### src/rtl/wb_stage.sv
// Registered write-back stage: picks ALU / load / PC+4 / immediate results, aligns and extends
// sub-word loads, and waits on the memory response with an optional timeout.
module wb_stage #(
    parameter int XLEN    = 32,
    parameter int RA_W    = 5,
    parameter int TIMEOUT = 16
) (
    input  logic            clk,
    input  logic            rst,
    input  logic            in_valid,
    output logic            in_ready,
    input  logic [1:0]      wb_sel,
    input  logic            reg_write,
    input  logic [RA_W-1:0] rd,
    input  logic [XLEN-1:0] alu_result,
    input  logic [XLEN-1:0] pc,
    input  logic [XLEN-1:0] imm,
    input  logic [1:0]      load_size,
    input  logic            load_unsigned,
    input  logic [2:0]      byte_off,
    input  logic            mem_rvalid,
    input  logic [XLEN-1:0] mem_rdata,
    output logic            rf_we,
    output logic [RA_W-1:0] rf_waddr,
    output logic [XLEN-1:0] rf_wdata,
    output logic            busy,
    output logic            err
);

    localparam logic [1:0] SEL_ALU = 2'b00;
    localparam logic [1:0] SEL_MEM = 2'b01;
    localparam logic [1:0] SEL_PC4 = 2'b10;
    localparam logic [1:0] SEL_IMM = 2'b11;

    localparam logic [1:0] LS_BYTE = 2'b00;
    localparam logic [1:0] LS_HALF = 2'b01;
    localparam logic [1:0] LS_WORD = 2'b10;

    localparam int               CNT_W    = (TIMEOUT > 1) ? $clog2(TIMEOUT) : 1;
    localparam logic [CNT_W-1:0] CNT_LAST = CNT_W'((TIMEOUT > 0) ? TIMEOUT - 1 : 0);

    typedef enum logic [0:0] {
        IDLE,
        WAIT_MEM
    } state_t;

    state_t            state;
    logic [CNT_W-1:0]  wait_cnt;

    logic              reg_write_q;
    logic [RA_W-1:0]   rd_q;
    logic [1:0]        load_size_q;
    logic              load_unsigned_q;
    logic [2:0]        byte_off_q;

    logic              accept;
    logic [XLEN-1:0]   direct_result;
    logic [2:0]        off_eff;
    logic [XLEN-1:0]   shifted;
    logic              fill;
    logic [XLEN-1:0]   byte_ext;
    logic [XLEN-1:0]   half_ext;
    logic [XLEN-1:0]   word_ext;
    logic [XLEN-1:0]   load_data;

    assign in_ready = (state == IDLE) && !rst;
    assign accept   = in_valid && in_ready;

    always_comb begin
        direct_result = alu_result;
        case (wb_sel)
            SEL_PC4: direct_result = pc + XLEN'(4);
            SEL_IMM: direct_result = imm;
            default: direct_result = alu_result;
        endcase
    end

    // Misaligned offsets are rounded down to the access size; a 32-bit datapath has no byte_off[2].
    always_comb begin
        off_eff = byte_off_q;
        if (XLEN == 32) begin
            off_eff[2] = 1'b0;
        end
        case (load_size_q)
            LS_BYTE: off_eff = off_eff;
            LS_HALF: off_eff[0] = 1'b0;
            LS_WORD: off_eff[1:0] = 2'b00;
            default: off_eff = 3'b000;
        endcase
    end

    assign shifted = mem_rdata >> {off_eff, 3'b000};

    // Sign extension is done by OR-ing a fill mask above the field, which also works when the field is XLEN wide.
    always_comb begin
        fill = 1'b0;
        case (load_size_q)
            LS_BYTE: fill = !load_unsigned_q && shifted[7];
            LS_HALF: fill = !load_unsigned_q && shifted[15];
            default: fill = !load_unsigned_q && shifted[31];
        endcase
        byte_ext = XLEN'(shifted[7:0])  | ({XLEN{fill}} & ~XLEN'(8'hFF));
        half_ext = XLEN'(shifted[15:0]) | ({XLEN{fill}} & ~XLEN'(16'hFFFF));
        word_ext = XLEN'(shifted[31:0]) | ({XLEN{fill}} & ~XLEN'(32'hFFFF_FFFF));
        case (load_size_q)
            LS_BYTE: load_data = byte_ext;
            LS_HALF: load_data = half_ext;
            LS_WORD: load_data = word_ext;
            default: load_data = (XLEN == 64) ? shifted : word_ext;
        endcase
    end

    always_ff @(posedge clk) begin
        if (rst) begin
            state           <= IDLE;
            wait_cnt        <= '0;
            busy            <= 1'b0;
            err             <= 1'b0;
            rf_we           <= 1'b0;
            rf_waddr        <= '0;
            rf_wdata        <= '0;
            reg_write_q     <= 1'b0;
            rd_q            <= '0;
            load_size_q     <= 2'b00;
            load_unsigned_q <= 1'b0;
            byte_off_q      <= 3'b000;
        end else begin
            rf_we <= 1'b0;
            err   <= 1'b0;
            case (state)
                IDLE: begin
                    if (accept) begin
                        reg_write_q     <= reg_write;
                        rd_q            <= rd;
                        load_size_q     <= load_size;
                        load_unsigned_q <= load_unsigned;
                        byte_off_q      <= byte_off;
                        if (wb_sel == SEL_MEM) begin
                            state    <= WAIT_MEM;
                            busy     <= 1'b1;
                            wait_cnt <= '0;
                        end else if (reg_write && (rd != '0)) begin
                            rf_we    <= 1'b1;
                            rf_waddr <= rd;
                            rf_wdata <= direct_result;
                        end
                    end
                end
                WAIT_MEM: begin
                    // A response arriving on the expiry cycle still wins over the timeout.
                    if (mem_rvalid) begin
                        state <= IDLE;
                        busy  <= 1'b0;
                        if (reg_write_q && (rd_q != '0)) begin
                            rf_we    <= 1'b1;
                            rf_waddr <= rd_q;
                            rf_wdata <= load_data;
                        end
                    end else if ((TIMEOUT != 0) && (wait_cnt == CNT_LAST)) begin
                        state <= IDLE;
                        busy  <= 1'b0;
                        err   <= 1'b1;
                    end else begin
                        wait_cnt <= wait_cnt + CNT_W'(1);
                    end
                end
                default: begin
                    state <= IDLE;
                    busy  <= 1'b0;
                end
            endcase
        end
    end

endmodule

### config.mk
export PLATFORM = asap7
export DESIGN_NAME = wb_stage
export DESIGN_NICKNAME = d
export VERILOG_FILES = /design/src/rtl/wb_stage.sv
export SDC_FILE = /design/constraint.sdc
export NUM_CORES = 1
export LEC_CHECK = 0
export BUFFER_PORTS_ARGS = -buffer_cell BUFx2_ASAP7_75t_R
export CAP_MARGIN = 20
export CORE_ASPECT_RATIO = 0.7
export CORE_MARGIN = 1
export CORE_UTILIZATION = 30
export CORNER = BC
export DETAILED_ROUTE_END_ITERATION = 10
export PLACE_DENSITY = 0.61
export SYNTH_ARGS = -nofsm -noshare
export SYNTH_HDL_FRONTEND = slang
export SYNTH_SLANG_ARGS = --single-unit
### constraint.sdc
# times in ps, capacitances in fF
create_clock -name clk -period 460 [get_ports clk]
set_clock_uncertainty 10 [all_clocks]
set_input_delay 46 -clock clk [delete_from_list [all_inputs] [get_ports clk]]
set_output_delay 46 -clock clk [all_outputs]
set_load 5 [all_outputs]
==> flow_metrics.env, run 1 <==
export IMPL_outcome="finished, final reports clean"
export IMPL_critical_path_slowest_cell="DFFHQNx1_ASAP7_75t_R"
export IMPL_global_route_wire_length_before_repair_um=2815
export IMPL_postSynthAreaPerCell_um2=0.1202
export IMPL_post_cts_hold_fix_bufs=5
export IMPL_tns_ps=0
export IMPL_fillers=980
export IMPL_detail_route_antenna_nets=0
export IMPL_grt_pass1_vias=5231
export IMPL_number_of_endpoints_failing_setup_at_the_final_stage=0
export IMPL_dominant_combinational_cell_family_by_area_after_synthesis="compound AO/OA/AOI/OAI gates"
export IMPL_insertedDiodeCount=0
export IMPL_synth_top_flop_cell="DFFHQNx1_ASAP7_75t_R"
export IMPL_max_vdd_ir_drop_mv=1.656
export IMPL_worst_ep_required_time_ps=497
export IMPL_ctsResizeCount=0
export IMPL_cts_tree="built"
export IMPL_synth_area_um2=60.20
export IMPL_layout_nets=810
export IMPL_post_route_cells_drive_above_1_share=0.4361
export IMPL_register_area_um2=16.33
export IMPL_clk_latency_ps=49
export IMPL_io_buffers=185
export IMPL_grtUsageTotal=0.08660
export IMPL_die_h_um=13.85
export IMPL_grt_setup_unrepaired="no"
export IMPL_wirelength_m2_um=841
export IMPL_main_area_contributors_after_synthesis="DFFHQNx1_ASAP7_75t_R 27%, AO21x1_ASAP7_75t_R 14%, AO221x1_ASAP7_75t_R 8.2%"
export IMPL_routabilityCongestion=0.6140
export IMPL_finalCriticalPeriod_ps=288.3
export IMPL_synth_fa_ha_area_frac=0
export IMPL_cts_sinks=56
export IMPL_cts_root_buf="BUFx4_ASAP7_75t_R"
export IMPL_placeableCoreArea_um2=196.2
export IMPL_htree_num_levels=2
export IMPL_period_share=0.6267
export IMPL_p_per_area_nw_per_um2=6132
export IMPL_ys_top_cells_by_count="98 x AO21x1_ASAP7_75t_R, 56 x DFFHQNx1_ASAP7_75t_R, 53 x INVx1_ASAP7_75t_R"
export IMPL_synth_most_common_cell="AO21x1_ASAP7_75t_R"
export IMPL_hold_viol=0
export IMPL_worst_path_largest_cell_delay_ps=87
export IMPL_ys_warnings_count=1
export IMPL_vias=5849
export IMPL_setup_worst_path_end_class="register"
export IMPL_yosys_area_share_xor_xnor=0.07120
export IMPL_synth_net_count=647
export IMPL_slew_headroom=0.4874
export IMPL_post_cts_repair_setup_buffers=0
export IMPL_startpoint_type="register"
export IMPL_synthCells=501
export IMPL_remaining_drc_errors=0
export IMPL_worst_setup_hold_path_clk_slew_ps=29
export IMPL_dr_wl_m3_um=720
export IMPL_power_mw=0.4606
export IMPL_synth_top_area_share=0.2713
export IMPL_post_synthesis_compound_gate_area_fraction=0.3841
export IMPL_placement_rows=43
export IMPL_worstPathMaxFanout=22
export IMPL_synth_seq_area_share=0.2713
export IMPL_post_synth_and_or_nand_nor_area_fraction=0.1833
export IMPL_die_area_um2=262.2
export IMPL_timing_critical_path_cells="INVx2, OA21x2, OA22x2, AO21x1, AO21x1, AO32x1"
export IMPL_register_bit_total_from_synthesis=56
export IMPL_ys_async_sr_fraction=0
export IMPL_worstPathArrival_ps=326
export IMPL_m4WireLength_um=275
export IMPL_grt_overflow_total=0
export IMPL_min_path_type="primary input to register"
export IMPL_layout_area_overhead_vs_synth_pct=24.78
export IMPL_timing_final_max_slew_violations=0
export IMPL_path_class="register to register"
export IMPL_hpwl_um=1586
export IMPL_max_freq_mhz=3469
export IMPL_ys_types=37
export IMPL_grt_start_max_net_pins=39
export IMPL_cts_buffer_depth=2
export IMPL_multiInputGateArea_um2=38.45
export IMPL_initial_core_util=0.3068
export IMPL_max_slew_worst_pin_slew_ps=164.0
export IMPL_cap_violations=0
export IMPL_synth_top_cell_by_area="DFFHQNx1_ASAP7_75t_R"
export IMPL_static_leakage_nw=45.57
export IMPL_ios=187
export IMPL_drt_initial_drc_count=260
export IMPL_per_cell_routed_wire_length_um=2.589
export IMPL_floorplan_die_width_um=18.93
export IMPL_vias_per_cell=7.788
export IMPL_drt_pass_1_iters=4
export IMPL_timing_critical_path_mode_cell="AO21x1_ASAP7_75t_R"
export IMPL_routed_wirelength_um=1944
export IMPL_cts_inserted_buffers=5
where the power goes:
group	internal (mW)	switching (mW)	leakage (nW)
clock	0.0337	0.0737	0.688
combinational	0.0759	0.0770	35.7
sequential	0.193	0.00709	9.14
total	0.303	0.158	45.6
through the flow:
stage          cells  cell area (µm²)  hold WS, ps    util  worst slack [ps]
2_1_floorplan    501            60.20        34.22       -             233.0
3_3_place_gp     737            73.38        33.28  0.3740             154.3
3_5_place_dp     737            73.38        33.23  0.3740             152.4
4_1_cts          750            75.04       0.2631  0.3824             175.8
5_1_grt          751            75.12      0.07933  0.3828             164.2
6_report         751            75.12        1.584  0.3828             171.7
cells in the final DEF, fill, tap and decap left out, types with 8 or more instances in the layout:
cell type	Yosys	routed
NOR2x1_ASAP7_75t_R	11	11
AO22x1_ASAP7_75t_R	8	8
DFFHQNx1_ASAP7_75t_R	56	56
AO221x1_ASAP7_75t_R	34	34
BUFx2_ASAP7_75t_R	29	191
XNOR2x2_ASAP7_75t_R	8	8
XOR2x2_ASAP7_75t_R	10	10
AO32x1_ASAP7_75t_R	26	26
XOR2x1_ASAP7_75t_R	8	8
AND2x2_ASAP7_75t_R	12	12
INVx1_ASAP7_75t_R	53	53
AO21x1_ASAP7_75t_R	98	98
OA211x2_ASAP7_75t_R	12	12
NAND2x1_ASAP7_75t_R	15	15
OA21x2_ASAP7_75t_R	22	22
AND3x1_ASAP7_75t_R	37	37
layer usage:
metal,vias up,global-route usage,part of all wire
M1,2187,-,-
M2,3069,0.2190,0.43
M3,495,0.1343,0.37
M4,96,0.04372,0.14
M5,2,0.03218,0.054
M6,0,0,0
M7,-,0,0
path summary, 6_finish.rpt:
kind,startpoint,end,slack [ps],cells after the start
max,load_size_q[1],rf_wdata[17],172,6
min,rd[4],rd_q[4],2,2
max reg2reg,load_size_q[1],rf_wdata[17],172,6
min reg2reg,rf_wdata[9],rf_wdata[9],34,2
worst max-delay path: cells and delay by family, from the launching register on:
family          cells  cell delay [ps]
compound gates      5              140
buf+inv             1               43
flops               1               87
area by class of cell:
class                      count  share of cell area
multi-input combinational    353              0.5118
clock buffer                   5            0.006793
clock inverter                 3             0.01048
tap                           86             0.03339
inverter                      55             0.03241
timing repair buffer         193              0.1877
sequential                    56              0.2174
registers in the layout, indices dropped and copies added (netlist names):
register,flops
load_size_q,2
err,1
busy,1
state,1
load_unsigned_q,1
rd_q,5
wait_cnt,4
rf_waddr,5
rf_wdata,32
byte_off_q,2
reg_write_q,1
rf_we,1
cells by family (layout without fill, tap and decap cells):
kind of cell,after synthesis,after routing
compound gates,214,214
simple gates,113,113
flops,56,56
xor+xnor,26,26
buf+inv,92,256
Note: power is estimated with default switching activity, not from simulation.
==> run 2, diff against run 1 <==
Clock period 460 ps to 276 ps, I/O delays scaled along.
==> run 2 against run 1 <==
Setup slack worse by 130 ps. Sequential power up 65%. Count of clock-buffer cells in the layout up 2. Global-route usage up 0.16 points.
==> flow_metrics.env, run 2 (same netlist as run 1, synthesis figures left out) <==
export IMPL_min_path_type="primary input to register"
export IMPL_max_vdd_ir_drop_mv=3.592
export IMPL_cts_buffer_depth=2
export IMPL_timing_final_max_slew_violations=0
export IMPL_hpwl_um=1626
export IMPL_layout_nets=839
export IMPL_regMostFlops="rf_wdata"
export IMPL_max_slew_worst_pin_slew_ps=83.76
export IMPL_p_per_area_nw_per_um2=10960
export IMPL_power_frac_clock=0.297
export IMPL_hold_viol=0
export IMPL_io_buffers=185
export IMPL_timing_critical_path_cells="BUFx3, INVx2, OA21x2, OA22x2, AO21x1, AO21x1, AO32x1"
export IMPL_grt_overflow_total=0
export IMPL_cts_root_buf="BUFx4_ASAP7_75t_R"
export IMPL_worstPathMaxFanout=21
export IMPL_routabilityCongestion=0.6337
export IMPL_worst_ep_required_time_ps=312
export IMPL_worstHoldPathCells=3
export IMPL_startpoint_type="register"
export IMPL_worstPathArrival_ps=267
export IMPL_reg2reg_slack_ps=45
export IMPL_htree_num_levels=2
export IMPL_drt_pass_1_iters=4
export IMPL_grtUsageTotal=0.08822
export IMPL_logic_pwr_share=0.315
export IMPL_ios=187
export IMPL_power_mw=0.8507
export IMPL_critical_path_reg2reg_startpoint="load_size_q[1]"
export IMPL_cts_sinks=56
export IMPL_cts_tree="built"
export IMPL_vias_per_cell=7.572
export IMPL_r2r_end="rf_wdata[17]"
export IMPL_p_switching_mw=0.2518
export IMPL_post_route_cells_drive_above_1_share=0.4597
export IMPL_tns_ps=0
export IMPL_outcome="finished, final reports clean"
export IMPL_min_to="wait_cnt[3]"
export IMPL_cell_family_with_most_cp_delay="compound AO/OA/AOI/OAI gates"
export IMPL_max_freq_mhz=4329
export IMPL_hold_worst_slack_ps=1.722
export IMPL_largest_reg_flops=32
export IMPL_static_leakage_nw=47.99
export IMPL_die_h_um=13.85
export IMPL_vias=5906
export IMPL_initial_core_util=0.3068
export IMPL_remaining_drc_errors=0
export IMPL_placement_rows=43
export IMPL_cts_inserted_buffers=5
export IMPL_die_area_um2=262.2
export IMPL_worst_path_buf_inv=2
export IMPL_worst_path_largest_cell_delay_ps=42
export IMPL_seq_power_share=0.388
export IMPL_routed_wirelength_um=1969
export IMPL_grt_pass1_vias=5448
export IMPL_timing_critical_path_mode_cell="AO21x1_ASAP7_75t_R"
export IMPL_setup_worst_path_end_class="register"
export IMPL_ctsResizeCount=0
export IMPL_slew_headroom=0.7382
export IMPL_global_route_wire_length_before_repair_um=2880
export IMPL_layout_area_overhead_vs_synth_pct=28.94
export IMPL_r2r_worst_path_cells=7
export IMPL_mostFrequentLayoutCell="BUFx2_ASAP7_75t_R"
export IMPL_top_regs="rf_wdata: 32 flops, rd_q: 5 flops, rf_waddr: 5 flops"
export IMPL_grt_setup_unrepaired="no"
export IMPL_path_class="register to register"
export IMPL_detail_route_antenna_nets=0
export IMPL_holdCritStartpoint="rst"
export IMPL_final_cell_mix="210 x BUFx2_ASAP7_75t_R, 98 x AO21x1_ASAP7_75t_R, 56 x DFFHQNx1_ASAP7_75t_R"
export IMPL_period_share=0.8371
export IMPL_finalCriticalPeriod_ps=231.0
export IMPL_cap_violations=0
export IMPL_post_cts_repair_setup_buffers=0
export IMPL_floorplan_die_width_um=18.93
export IMPL_switching_share=0.2960
export IMPL_p_int_mw=0.5989
export IMPL_placeableCoreArea_um2=196.2
export IMPL_critical_path_slowest_cell="DFFHQNx1_ASAP7_75t_R"
export IMPL_grt_start_max_net_pins=37
export IMPL_clk_latency_ps=48
export IMPL_worst_setup_hold_path_clk_slew_ps=25
export IMPL_drt_initial_drc_count=201
export IMPL_insertedDiodeCount=0
export IMPL_per_cell_routed_wire_length_um=2.524
export IMPL_number_of_endpoints_failing_setup_at_the_final_stage=0
export IMPL_post_cts_hold_fix_bufs=24
## run 2: cell types whose count changed in the layout (fill, tap and decap cells not counted), sizes merged
cell | previous run | this run
BUF | 198 | 229
CKINVDC | 2 | 0
## run 2: cell type report
cell class | count | area [µm²]
Timing Repair Buffer | 222 | 16.42
Fill cell | 1005 | 118.6
Multi-Input combinational cell | 353 | 38.45
Clock inverter | 1 | 0.1021
Sequential cell | 56 | 16.33
Inverter | 55 | 2.435
Tap cell | 86 | 2.508
Clock buffer | 7 | 1.385
## run 2: how the worst max path moves through the flow
| stage | startpoint | end | cells after the start |
|---|---|---|---|
| CTS | load_size_q[1] | rf_wdata[17] | 7 |
| floorplan | load_size_q[0] | rf_wdata[22] | 8 |
| detailed placement | pc[2] | rf_wdata[22] | 7 |
| global placement | pc[2] | rf_wdata[22] | 7 |
| finish | load_size_q[1] | rf_wdata[17] | 7 |
| global route | load_size_q[1] | rf_wdata[17] | 7 |
## run 2: routing by layer
metal  global-route usage  wire [µm]  vias to the layer above
M1                      -          -                     2248
M2                 0.2264        862                     3098
M3                 0.1367        743                      464
M4                0.04283        260                       96
M5                0.03092        104                        0
M6                      0          0                        0
M7                      0          0                        -
## run 2: worst register-to-register path: cells and delay by family (launching register included)
kind / cells / stage delay [ps]
flops: 1 / 42
compound gates: 5 / 135
buf+inv: 2 / 44
## run 2: power by group through the flow
stage / sequential (mW) / clock (mW) / combinational, mW
floorplan: 0.342 / 0 / 0.176
global placement: 0.342 / 0 / 0.257
CTS: 0.330 / 0.256 / 0.267
global route: 0.331 / 0.265 / 0.279
detailed placement: 0.342 / 0 / 0.259
finish: 0.330 / 0.253 / 0.268
## run 2: per-stage QoR
step / area, µm² / setup WS, ps / cells / utilization
global route: 77.62 / 39.70 / 780 / 0.3956
CTS: 77.55 / 48.79 / 779 / 0.3952
global placement: 74.31 / 31.74 / 747 / 0.3787
floorplan: 60.20 / 56.53 / 501 / -
detailed placement: 74.31 / 29.38 / 747 / 0.3787
finish: 77.62 / 44.97 / 780 / 0.3956
==> run 3, diff against run 2 <==
Clock period 276 ps to 233 ps, I/O delays scaled along.
==> run 3 against run 2 <==
Register-to-register slack got worse by 36 ps. Flip-flop and latch count unchanged. Via count increased by 3.1%. Largest power group unchanged.
==> flow_metrics.env, run 3 (same netlist as run 1, synthesis figures left out) <==
export IMPL_largest_reg_flops=32
export IMPL_grt_start_max_net_pins=35
export IMPL_startpoint_type="register"
export IMPL_grtUsageTotal=0.09008
export IMPL_vias_per_cell=7.692
export IMPL_drt_pass_1_iters=6
export IMPL_power_frac_clock=0.233
export IMPL_remaining_drc_errors=0
export IMPL_cts_tree="built"
export IMPL_grt_overflow_total=0
export IMPL_drt_initial_drc_count=269
export IMPL_reg2reg_slack_ps=9
export IMPL_routabilityCongestion=0.6095
export IMPL_cts_sinks=56
export IMPL_min_path_type="primary input to register"
export IMPL_slew_headroom=0.7601
export IMPL_per_cell_routed_wire_length_um=2.514
export IMPL_worst_ep_required_time_ps=271
export IMPL_placeableCoreArea_um2=196.2
export IMPL_die_area_um2=262.2
export IMPL_ctsResizeCount=0
export IMPL_static_leakage_nw=48.20
export IMPL_period_share=0.9595
export IMPL_worst_path_buf_inv=1
export IMPL_vias=6092
export IMPL_hold_viol=0
export IMPL_worstPathArrival_ps=261
export IMPL_hpwl_um=1651
export IMPL_cts_inserted_buffers=5
export IMPL_timing_critical_path_mode_cell="AO21x1_ASAP7_75t_R"
export IMPL_setup_worst_path_end_class="register"
export IMPL_critical_path_reg2reg_startpoint="byte_off_q[1]"
export IMPL_post_cts_hold_fix_bufs=26
export IMPL_floorplan_die_width_um=18.93
export IMPL_timing_final_max_slew_violations=0
export IMPL_timing_critical_path_cells="INVx1, AO21x1, OA22x2, AO21x1, AO21x1, AO32x2"
export IMPL_hold_worst_slack_ps=3.254
export IMPL_r2r_worst_path_cells=6
export IMPL_initial_core_util=0.3068
export IMPL_final_cell_mix="212 x BUFx2_ASAP7_75t_R, 98 x AO21x1_ASAP7_75t_R, 56 x DFFHQNx1_ASAP7_75t_R"
export IMPL_r2r_end="rf_wdata[22]"
export IMPL_path_class="register to register"
export IMPL_insertedDiodeCount=0
export IMPL_finish_cell_count_without_fillers=792
export IMPL_p_int_mw=0.6358
export IMPL_max_vdd_ir_drop_mv=2.475
export IMPL_switching_share=0.3182
export IMPL_layout_nets=851
export IMPL_logic_pwr_share=0.348
export IMPL_clk_latency_ps=47
export IMPL_global_route_wire_length_before_repair_um=2956
export IMPL_post_cts_repair_setup_buffers=0
export IMPL_htree_num_levels=2
export IMPL_detail_route_antenna_nets=0
export IMPL_worstPathMaxFanout=16
export IMPL_die_h_um=13.85
export IMPL_fillers=997
export IMPL_finalCriticalPeriod_ps=223.6
export IMPL_worst_setup_hold_path_clk_slew_ps=23
export IMPL_number_of_endpoints_failing_setup_at_the_final_stage=0
export IMPL_io_buffers=185
export IMPL_max_freq_mhz=4473
export IMPL_p_per_area_nw_per_um2=11910
export IMPL_ios=187
export IMPL_placement_rows=43
export IMPL_worstHoldPathCells=4
export IMPL_dp_cells=758
export IMPL_cts_root_buf="BUFx4_ASAP7_75t_R"
export IMPL_grt_setup_unrepaired="no"
export IMPL_power_mw=0.9326
export IMPL_routed_wirelength_um=1991
export IMPL_layout_area_overhead_vs_synth_pct=30.08
export IMPL_max_slew_worst_pin_slew_ps=76.76
export IMPL_seq_power_share=0.419
export IMPL_top_regs="rf_wdata: 32 flops, rd_q: 5 flops, rf_waddr: 5 flops"
export IMPL_mostFrequentLayoutCell="BUFx2_ASAP7_75t_R"
export IMPL_cap_violations=0
export IMPL_critical_path_slowest_cell="DFFHQNx1_ASAP7_75t_R"
export IMPL_regMostFlops="rf_wdata"
export IMPL_holdCritStartpoint="rd[1]"
export IMPL_grt_pass1_vias=5679
export IMPL_cell_family_with_most_cp_delay="compound AO/OA/AOI/OAI gates"
export IMPL_min_to="rf_waddr[1]"
export IMPL_p_switching_mw=0.2968
export IMPL_outcome="finished, final reports clean"
export IMPL_post_route_cells_drive_above_1_share=0.4688
export IMPL_cts_buffer_depth=2
export IMPL_worst_path_largest_cell_delay_ps=46
run 3: metal layers:
metal / track usage / vias to the layer above / routed length [µm] / part of all wire
M1: - / 2270 / - / -
M2: 0.2266 / 3143 / 824 / 0.41
M3: 0.1408 / 573 / 743 / 0.37
M4: 0.04785 / 104 / 315 / 0.16
M5: 0.03092 / 2 / 107 / 0.054
M6: 0 / 0 / 0 / 0
M7: 0 / - / 0 / 0
run 3: worst max-delay path by stage:
stage	from	end	slack, ps	cells past startpoint
floorplan	load_size_q[0]	rf_wdata[22]	14	8
global placement	pc[4]	rf_wdata[22]	2	7
detailed placement	pc[4]	rf_wdata[22]	-1	7
CTS	byte_off_q[1]	rf_wdata[22]	12	6
global route	byte_off_q[1]	rf_wdata[22]	3	6
finish	byte_off_q[1]	rf_wdata[22]	9	6
run 3: worst min-delay path, stage by stage:
cell and delay, ps:
BUFx2_ASAP7_75t_R 10, BUFx2_ASAP7_75t_R 14, AO21x1_ASAP7_75t_R 13, AO22x1_ASAP7_75t_R 13
run 3: cell type report:
type / count / area (µm²) / share of cell area
Inverter: 55 / 2.435 / 0.03109
Tap cell: 86 / 2.508 / 0.03202
Sequential cell: 56 / 16.33 / 0.2085
Clock buffer: 7 / 0.8165 / 0.01043
Clock inverter: 1 / 0.3208 / 0.004096
Timing Repair Buffer: 234 / 17.45 / 0.2229
Multi-Input combinational cell: 353 / 38.45 / 0.4910
run 3: power by group through the flow:
stage / combinational, mW / sequential, mW / clock (mW)
detailed placement: 0.313 / 0.405 / 0
global placement: 0.310 / 0.405 / 0
finish: 0.325 / 0.391 / 0.217
global route: 0.338 / 0.392 / 0.231
floorplan: 0.209 / 0.405 / 0
CTS: 0.323 / 0.391 / 0.220
run 3: through the flow:
step	worst slack, ps	cell area, µm²	utilization	TNS [ps]
after detailed placement	-1.160	75.28	0.3836	-1.160
after CTS	11.67	78.31	0.3991	0
after global placement	2.295	75.28	0.3836	0
after global routing	2.984	78.31	0.3991	0
final	9.440	78.31	0.3991	0
after floorplan	13.53	60.20	-	0
